$ cat src/rtl/fetch_unit.sv
// Fetch stage: owns the PC, captures the same-cycle cache word and queues {pc, inst} for decode.
// Optional same-cycle queue bypass when empty is enabled with `define FETCH_BYPASS_EN.
module fetch_unit #(
  parameter int unsigned ADDR_WIDTH = 32,
  parameter int unsigned DATA_WIDTH = 32,
  parameter int unsigned DEPTH      = 4,
  parameter logic [ADDR_WIDTH-1:0] RESET_PC = '0
) (
  input  logic                    clk,
  input  logic                    reset,
  input  logic                    redirect_valid,
  input  logic [ADDR_WIDTH-1:0]   redirect_pc,
  output logic [ADDR_WIDTH-1:0]   pc_out,
  input  logic [DATA_WIDTH-1:0]   inst_in,
  output logic                    deq_valid,
  input  logic                    deq_ready,
  output logic [ADDR_WIDTH-1:0]   deq_pc,
  output logic [DATA_WIDTH-1:0]   deq_inst,
  output logic [$clog2(DEPTH):0]  count
);

  localparam int unsigned PTR_W = $clog2(DEPTH);
  localparam int unsigned CNT_W = PTR_W + 1;
  localparam logic [CNT_W-1:0] DEPTH_C = CNT_W'(DEPTH);

  typedef enum logic [1:0] {S_BOOT, S_RUN, S_FULL} state_e;

  state_e                  state_q, state_d;
  logic [ADDR_WIDTH-1:0]   pc_q, pc_d;
  logic [PTR_W-1:0]        head_q, head_d, tail_q, tail_d;
  logic [CNT_W-1:0]        count_q, count_d;
  logic [ADDR_WIDTH-1:0]   pc_mem   [DEPTH];
  logic [DATA_WIDTH-1:0]   inst_mem [DEPTH];

  logic fetch_en_c, bypass_c, pop_c, qpop_c, push_c, wr_c;

  // State register
  always_ff @(posedge clk or posedge reset) begin
    if (reset) state_q <= S_BOOT;
    else       state_q <= state_d;
  end

  // Next-state logic
  always_comb begin
    state_d = state_q;
    case (state_q)
      S_BOOT: state_d = S_RUN;
      S_RUN:  if (wr_c && !qpop_c && (count_q == DEPTH_C - CNT_W'(1))) state_d = S_FULL;
      S_FULL: if (pop_c || redirect_valid) state_d = S_RUN;
      default: state_d = S_BOOT;
    endcase
  end

  // FSM outputs
  always_comb begin
    fetch_en_c = (state_q != S_BOOT);
  end

`ifdef FETCH_BYPASS_EN
  assign bypass_c  = (state_q == S_RUN) && (count_q == '0) && !redirect_valid;
  assign deq_pc    = bypass_c ? pc_q    : pc_mem[head_q];
  assign deq_inst  = bypass_c ? inst_in : inst_mem[head_q];
`else
  assign bypass_c  = 1'b0;
  assign deq_pc    = pc_mem[head_q];
  assign deq_inst  = inst_mem[head_q];
`endif

  assign deq_valid = (count_q != '0) || bypass_c;
  assign pop_c     = deq_valid && deq_ready;
  assign qpop_c    = pop_c && !bypass_c;
  assign push_c    = fetch_en_c && !redirect_valid && ((count_q < DEPTH_C) || pop_c);
  // A bypassed pair that decode takes this cycle never lands in storage.
  assign wr_c      = push_c && !(bypass_c && deq_ready);

  // Pointer, occupancy and PC next-state
  always_comb begin
    pc_d    = pc_q;
    head_d  = head_q;
    tail_d  = tail_q;
    count_d = count_q;
    if (redirect_valid) begin
      pc_d    = {redirect_pc[ADDR_WIDTH-1:2], 2'b00};
      head_d  = '0;
      tail_d  = '0;
      count_d = '0;
    end else begin
      if (push_c) pc_d   = pc_q + ADDR_WIDTH'(4);
      if (wr_c)   tail_d = tail_q + PTR_W'(1);
      if (qpop_c) head_d = head_q + PTR_W'(1);
      count_d = count_q + CNT_W'(wr_c) - CNT_W'(qpop_c);
    end
  end

  always_ff @(posedge clk or posedge reset) begin
    if (reset) begin
      pc_q    <= RESET_PC;
      head_q  <= '0;
      tail_q  <= '0;
      count_q <= '0;
    end else begin
      pc_q    <= pc_d;
      head_q  <= head_d;
      tail_q  <= tail_d;
      count_q <= count_d;
    end
  end

  // Entry storage carries no reset
  always_ff @(posedge clk) begin
    if (wr_c) begin
      pc_mem[tail_q]   <= pc_q;
      inst_mem[tail_q] <= inst_in;
    end
  end

  assign pc_out = pc_q;
  assign count  = count_q;

endmodule

$ cat config.mk
export PLATFORM = asap7
export DESIGN_NAME = fetch_unit
export DESIGN_NICKNAME = d
export VERILOG_FILES = /design/src/rtl/fetch_unit.sv
export SDC_FILE = /design/constraint.sdc
export NUM_CORES = 1
export LEC_CHECK = 0
export ABC_CLOCK_PERIOD_IN_PS = 350
export BUFFER_PORTS_ARGS = -buffer_cell BUFx4_ASAP7_75t_R
export CAP_MARGIN = 20
export CORE_MARGIN = 1
export CORE_UTILIZATION = 64
export CORNER = BC
export DETAILED_ROUTE_END_ITERATION = 10
export GPL_ROUTABILITY_DRIVEN = 1
export PLACE_DENSITY = 0.84
export SLEW_MARGIN = 20
export SYNTH_ARGS = -nofsm -noshare
export SYNTH_HDL_FRONTEND = slang
export SYNTH_SLANG_ARGS = --single-unit
$ cat constraint.sdc
# times in ps, capacitances in fF
create_clock -name clk -period 350 [get_ports clk]
set_clock_uncertainty 10 [all_clocks]
set_input_delay 17.5 -clock clk [delete_from_list [all_inputs] [get_ports clk]]
set_output_delay 17.5 -clock clk [all_outputs]
set_load 5 [all_outputs]
* Word level (Yosys, flattened, before mapping) *
Memory sizes are Yosys's and may differ from the RTL's.
Cells that the tools add are included.

storage, ports and cells
  RAM bits = 256
  bits in registers = 41
  memories kept = 2
  output and inout bits = 100
  word-level logic and storage cells = 45
  bits of input ports = 68

memories
  memory    words  width  read ports  clocked after Yosys merged registers in  write ports  line  RTL
  inst_mem  4      32     1           0                                        1            33    logic [DATA_WIDTH-1:0] inst_mem [DEPTH];
  pc_mem    4      32     1           0                                        1            32    logic [ADDR_WIDTH-1:0] pc_mem [DEPTH];

operators by class
  add/subtract/negate cells = 5
  reductions and logical operators = 15
  multiplexer cells = 12
  equal/unequal tests = 5
  magnitude comparators = 1

operators by type and width
  cell                                                 count
  2-to-1 mux 32 bit                                    2
  adder 32 x 3 -> 32 bit, second input constant        1
  2-to-1 mux 2 bit                                     6
  case mux 2 bit (3 select lines)                      1
  nonzero test 2 bit                                   3
  logical AND 1 bit                                    5
  adder 2 x 1 -> 2 bit, second input constant          2
  inequality test 2 bit, second input constant         2
  adder 3 x 1 -> 3 bit                                 1
  equality test 3 x 2 -> 1 bit, second input constant  1
  less-than comparator 3 bit, second input constant    1
  2-to-1 mux 3 bit                                     1
  nonzero test 3 bit                                   1
  subtractor 3 x 1 -> 3 bit                            1
  equality test 2 x 1 -> 1 bit, second input constant  1
  equality test 2 bit, second input constant           1
  zero test 1 bit                                      2
  zero test 2 bit                                      1
  logical OR 1 bit                                     2
  2-to-1 mux 1 bit                                     2
  AND reduction 2 bit                                  1

* Longest topological paths before layout *
  depth in word-level cells = 8
  gate-level depth with buffers = 9
  gate-level depth less buffers = 7

* Least setup slack after synthesis *
OpenSTA, ideal clock, no wires.

  path type = register to register
  start point = register count_q[2], in the netlist count[2]
  end point = register count_q[2], in the netlist count[2]
  stages on the path, launching flop included = 9
  data required time = 325.3 ps
  period minus slack after synthesis = 239.5 ps
  setup slack = 110.5 ps
  path buffers = 1
  setup time = 14.7 ps
  data arrival time = 214.9 ps
  cell sequence = DFFASRHQNx1 > INVx1 > AOI221x1 > BUFx2 > XNOR2x2 > OR2x2 > FAx1 > MAJx2 > AND2x2

on the way
  cells in the longest elaborated chain, start to end = 7
  elaborated cells on any way between the ends = 8
  those cells by class = add/sub (2); order compare (1); mux (1); reduce/logical (4)

RTL lines
  element                                                             line  RTL
  start: declaration                                                  31    logic [CNT_W-1:0] count_q, count_d;
  start signal: assignment                                            105   count_q <= count_d;
  branches (longest 5 deep; another with less-than comparator 3 bit)  n/a
  subtractor 3 x 1 -> 3 bit (*)                                       91    count_d = count_q + CNT_W'(wr_c) - CNT_W'(qpop_c);
  2-to-1 mux 3 bit (*)                                                82    if (redirect_valid) begin
  via count_d[2]                                                      31

Mark *: on every way through the listed nets, which the timed path passes.
A chain may end at the register's enable or synchronous reset.

* Worst setup path in the final report *
  start point = register head_q[0]
  end point = output deq_pc[11]

on the way
  cells in the longest elaborated chain, start to end = 1

RTL lines
  element                   line  RTL
  start: declaration        30    logic [PTR_W-1:0] head_q, head_d, tail_q, tail_d;
  start signal: assignment  98    head_q <= '0;
  start signal: assignment  103   head_q <= head_d;
  memory (4 x 32 bit)       n/a
  end: declaration          17    output logic [ADDR_WIDTH-1:0] deq_pc,

Every way passes these cells.

==> impl_metrics.env <==
export IMPL_outcome="complete, but fails checks"
export IMPL_violations="setup timing"
export IMPL_grt_pass1_vias=14200
export IMPL_htreeDepth=2
export IMPL_totalWireLength_mm=4.25
export IMPL_dr_wl_m3_mm=2.13
export IMPL_cp_end_kind="primary output"
export IMPL_fmax_ghz=2.81
export IMPL_grt_pass1_wl_mm=6.87
export IMPL_synth_seq_area_share=0.445
export IMPL_hold_violations=0
export IMPL_fin_area_sq_um=241
export IMPL_synthToLayoutAreaGrowth_pct=23.0
export IMPL_clk_pin_slew_ps=13
export IMPL_cts_resized=0
export IMPL_wl_per_cell_um=2.02
export IMPL_p_leak_nw=146
export IMPL_yosys_cell_count_top_type="AO21x1"
export IMPL_worst_slew_pin_slew_ps=214
export IMPL_path_cells="BUFx24, BUFx24, NAND2x1, OA211x2, AO21x1, BUFx4"
export IMPL_root_buffer="BUFx4"
export IMPL_yosysUniqueCellTypes=36
export IMPL_ys_async_sr_fraction=0.136
export IMPL_required_ps=323
export IMPL_critPathBufInv=3
export IMPL_clockBufferDepth=3
export IMPL_port_buffers=161
export IMPL_cp_start_kind="flop"
export IMPL_fin_nets=2017
export IMPL_cp_common_cell="BUFx24"
export IMPL_worstHoldPathType="primary input to flop"
export IMPL_dieArea_sq_um=380
export IMPL_io_pin_count=168
export IMPL_grt_ovfl_total=0
export IMPL_post_dp_hpwl_mm=2.40
export IMPL_num_rows=64
export IMPL_fin_ws_ps=-6.23
export IMPL_slowest_delay_ps=59
export IMPL_dr_pass1_iters=4
export IMPL_synth_top_area_share=0.370
export IMPL_dieHeight_um=19.5
export IMPL_synthTopCellsByCount="261 x AO21x1, 248 x DFFHQNx1, 185 x NAND2x1"
export IMPL_vias=15200
export IMPL_synthFlopType="DFFHQNx1"
export IMPL_maxCapViolations=0
export IMPL_peakVddDrop_v=0.00682
export IMPL_via_per_inst=7.22
export IMPL_wl_m4_um=539
export IMPL_fin_crit_ps=356
export IMPL_cts_buffers=34
export IMPL_grt_start_max_net_pins=132
export IMPL_netlist_top_cells_area="DFFHQNx1 37%, AO21x1 12%, NAND2x1 8.3%"
export IMPL_wl_m2_mm=1.45
export IMPL_drt_iter0_markers=437
export IMPL_routabilityCongestion=0.531
export IMPL_tritoncts="built"
export IMPL_fp_dieW_um=19.5
export IMPL_layout_drive_gt1_share=0.423
export IMPL_arrival_ps=329
export IMPL_utilization=0.798
export IMPL_cp_max_fo=114
export IMPL_power_density_nw_per_um2=28700
export IMPL_final_antenna_net_count=0
export IMPL_postCtsSetupBuffers=0
export IMPL_core_area_sq_um=301
export IMPL_synth_area_sq_um=196
export IMPL_hold_ws_ps=2.08
export IMPL_final_max_slew_violation_count=0
export IMPL_num_fill_cells=1324
export IMPL_insertion_delay_ps=69
export IMPL_syn_inst=1534
export IMPL_cts_hold_buf=269
export IMPL_synth_warnings=1
export IMPL_final_setup_viol_count=12
export IMPL_pre_cts_ws_ps=79.5
export IMPL_rsz0062_at_grt="no"
export IMPL_slew_headroom=0.331
export IMPL_finalSetupTns_ps=-52.7
export IMPL_gr_usage_all_layers=0.134
export IMPL_placed_area_sq_um=212
export IMPL_crit_slowest_cell="DFFASRHQNx1"
export IMPL_drc=0
export IMPL_ys_ff_latch=287
export IMPL_synth_area_per_cell_sq_um=0.128
export IMPL_finalCritPeriodShare=1.02
export IMPL_clock_sinks=287
export IMPL_critPathKind="flop to primary output"
export IMPL_crit_family="buffers and inverters"
export IMPL_start_util=0.649
export IMPL_antenna_cells=0
export IMPL_synth_top_cell_by_area="DFFHQNx1"
[flip-flops by register name, summed over array words and instances, names as in the netlist]
signal,flops
pc_out,30
head_q,2
count,3
state_q,2
pc_mem,120
inst_mem,128
tail_q,2
[per-stage QoR]
step	cells	power (mW)
after floorplan	1575	5.05
after global placement	1769	5.65
after detailed placement	1769	5.68
after CTS	2099	6.85
after global routing	2101	7.09
final	2101	6.91
[routing by layer]
layer | vias up | track usage | share of wire
M7 | - | 0.000739 | 0.00047
M6 | 2 | 0.000166 | 0
M5 | 3 | 0.0284 | 0.029
M4 | 166 | 0.0326 | 0.13
M3 | 1130 | 0.282 | 0.50
M2 | 8021 | 0.309 | 0.34
M1 | 5851 | - | -
[path summary, 6_finish.rpt]
path / start / end / slack (ps) / cells after the start
worst max register to register: count[2] / count[2] / 65 / 8
max in group asynchronous: reset / pc_out[26] / 291 / 6
min in group asynchronous: reset / pc_out[7] / 11 / 6
worst max-delay path: head_q[0] / deq_pc[11] / -6 / 6
worst min-delay path: redirect_pc[31] / pc_out[31] / 2 / 5
worst min register to register: pc_mem[1][28] / pc_mem[1][28] / 34 / 2
[cell usage in the layout, fill, tap and decap left out, types with 7 or more instances in the layout]
cell and count:
NOR2x1 107, OAI21x1 33, TIEHIx1 39, AND2x2 73, AO22x1 7, BUFx4 167, INVx1 142, BUFx3 16
BUFx6f 10, AO32x1 15, OR4x1 7, NAND2x1 185, OR2x2 38, BUFx4f 9, OA211x2 67, OR3x1 20
DFFHQNx1 248, BUFx2 281, AO21x1 261, OA21x2 123, DFFASRHQNx1 39, BUFx8 32
[report_power, final]
part / switching (mW) / internal (mW)
combinational: 1.52 / 1.65
clock: 0.443 / 0.609
sequential: 0.405 / 2.28
[worst reg2reg max path: cells and delay by family, from the launching register on]
family,cells,stage delay [ps]
xor+xnor,1,63
simple gates,2,32
compound gates,1,27
flops,1,46
buf+inv,2,56
fa+ha+maj,2,38
[cell type report]
class                      count  area, sq um  area share
timing repair buffer         459         39.8       0.166
inverter                     143         6.27      0.0261
sequential                   287         87.1       0.362
tie                           43         1.88     0.00782
clock buffer                  61         8.76      0.0364
tap                          128         3.73      0.0155
multi-input combinational    980         93.1       0.387
[logic make-up (layout without fill, tap and decap cells)]
group                    Yosys count  after routing  share of synthesized area
AO/OA/AOI/OAI                    516            516                      0.262
AND/OR/NAND/NOR                  456            456                      0.207
flip-flops                       287            287                      0.445
buffers and inverters            265            663                     0.0789
XOR/XNOR                           6              6                    0.00499
adder cells (fa/ha/maj)            2              2                    0.00171
other                              2             43                   0.000447
Power figures use the tool's default switching activity.
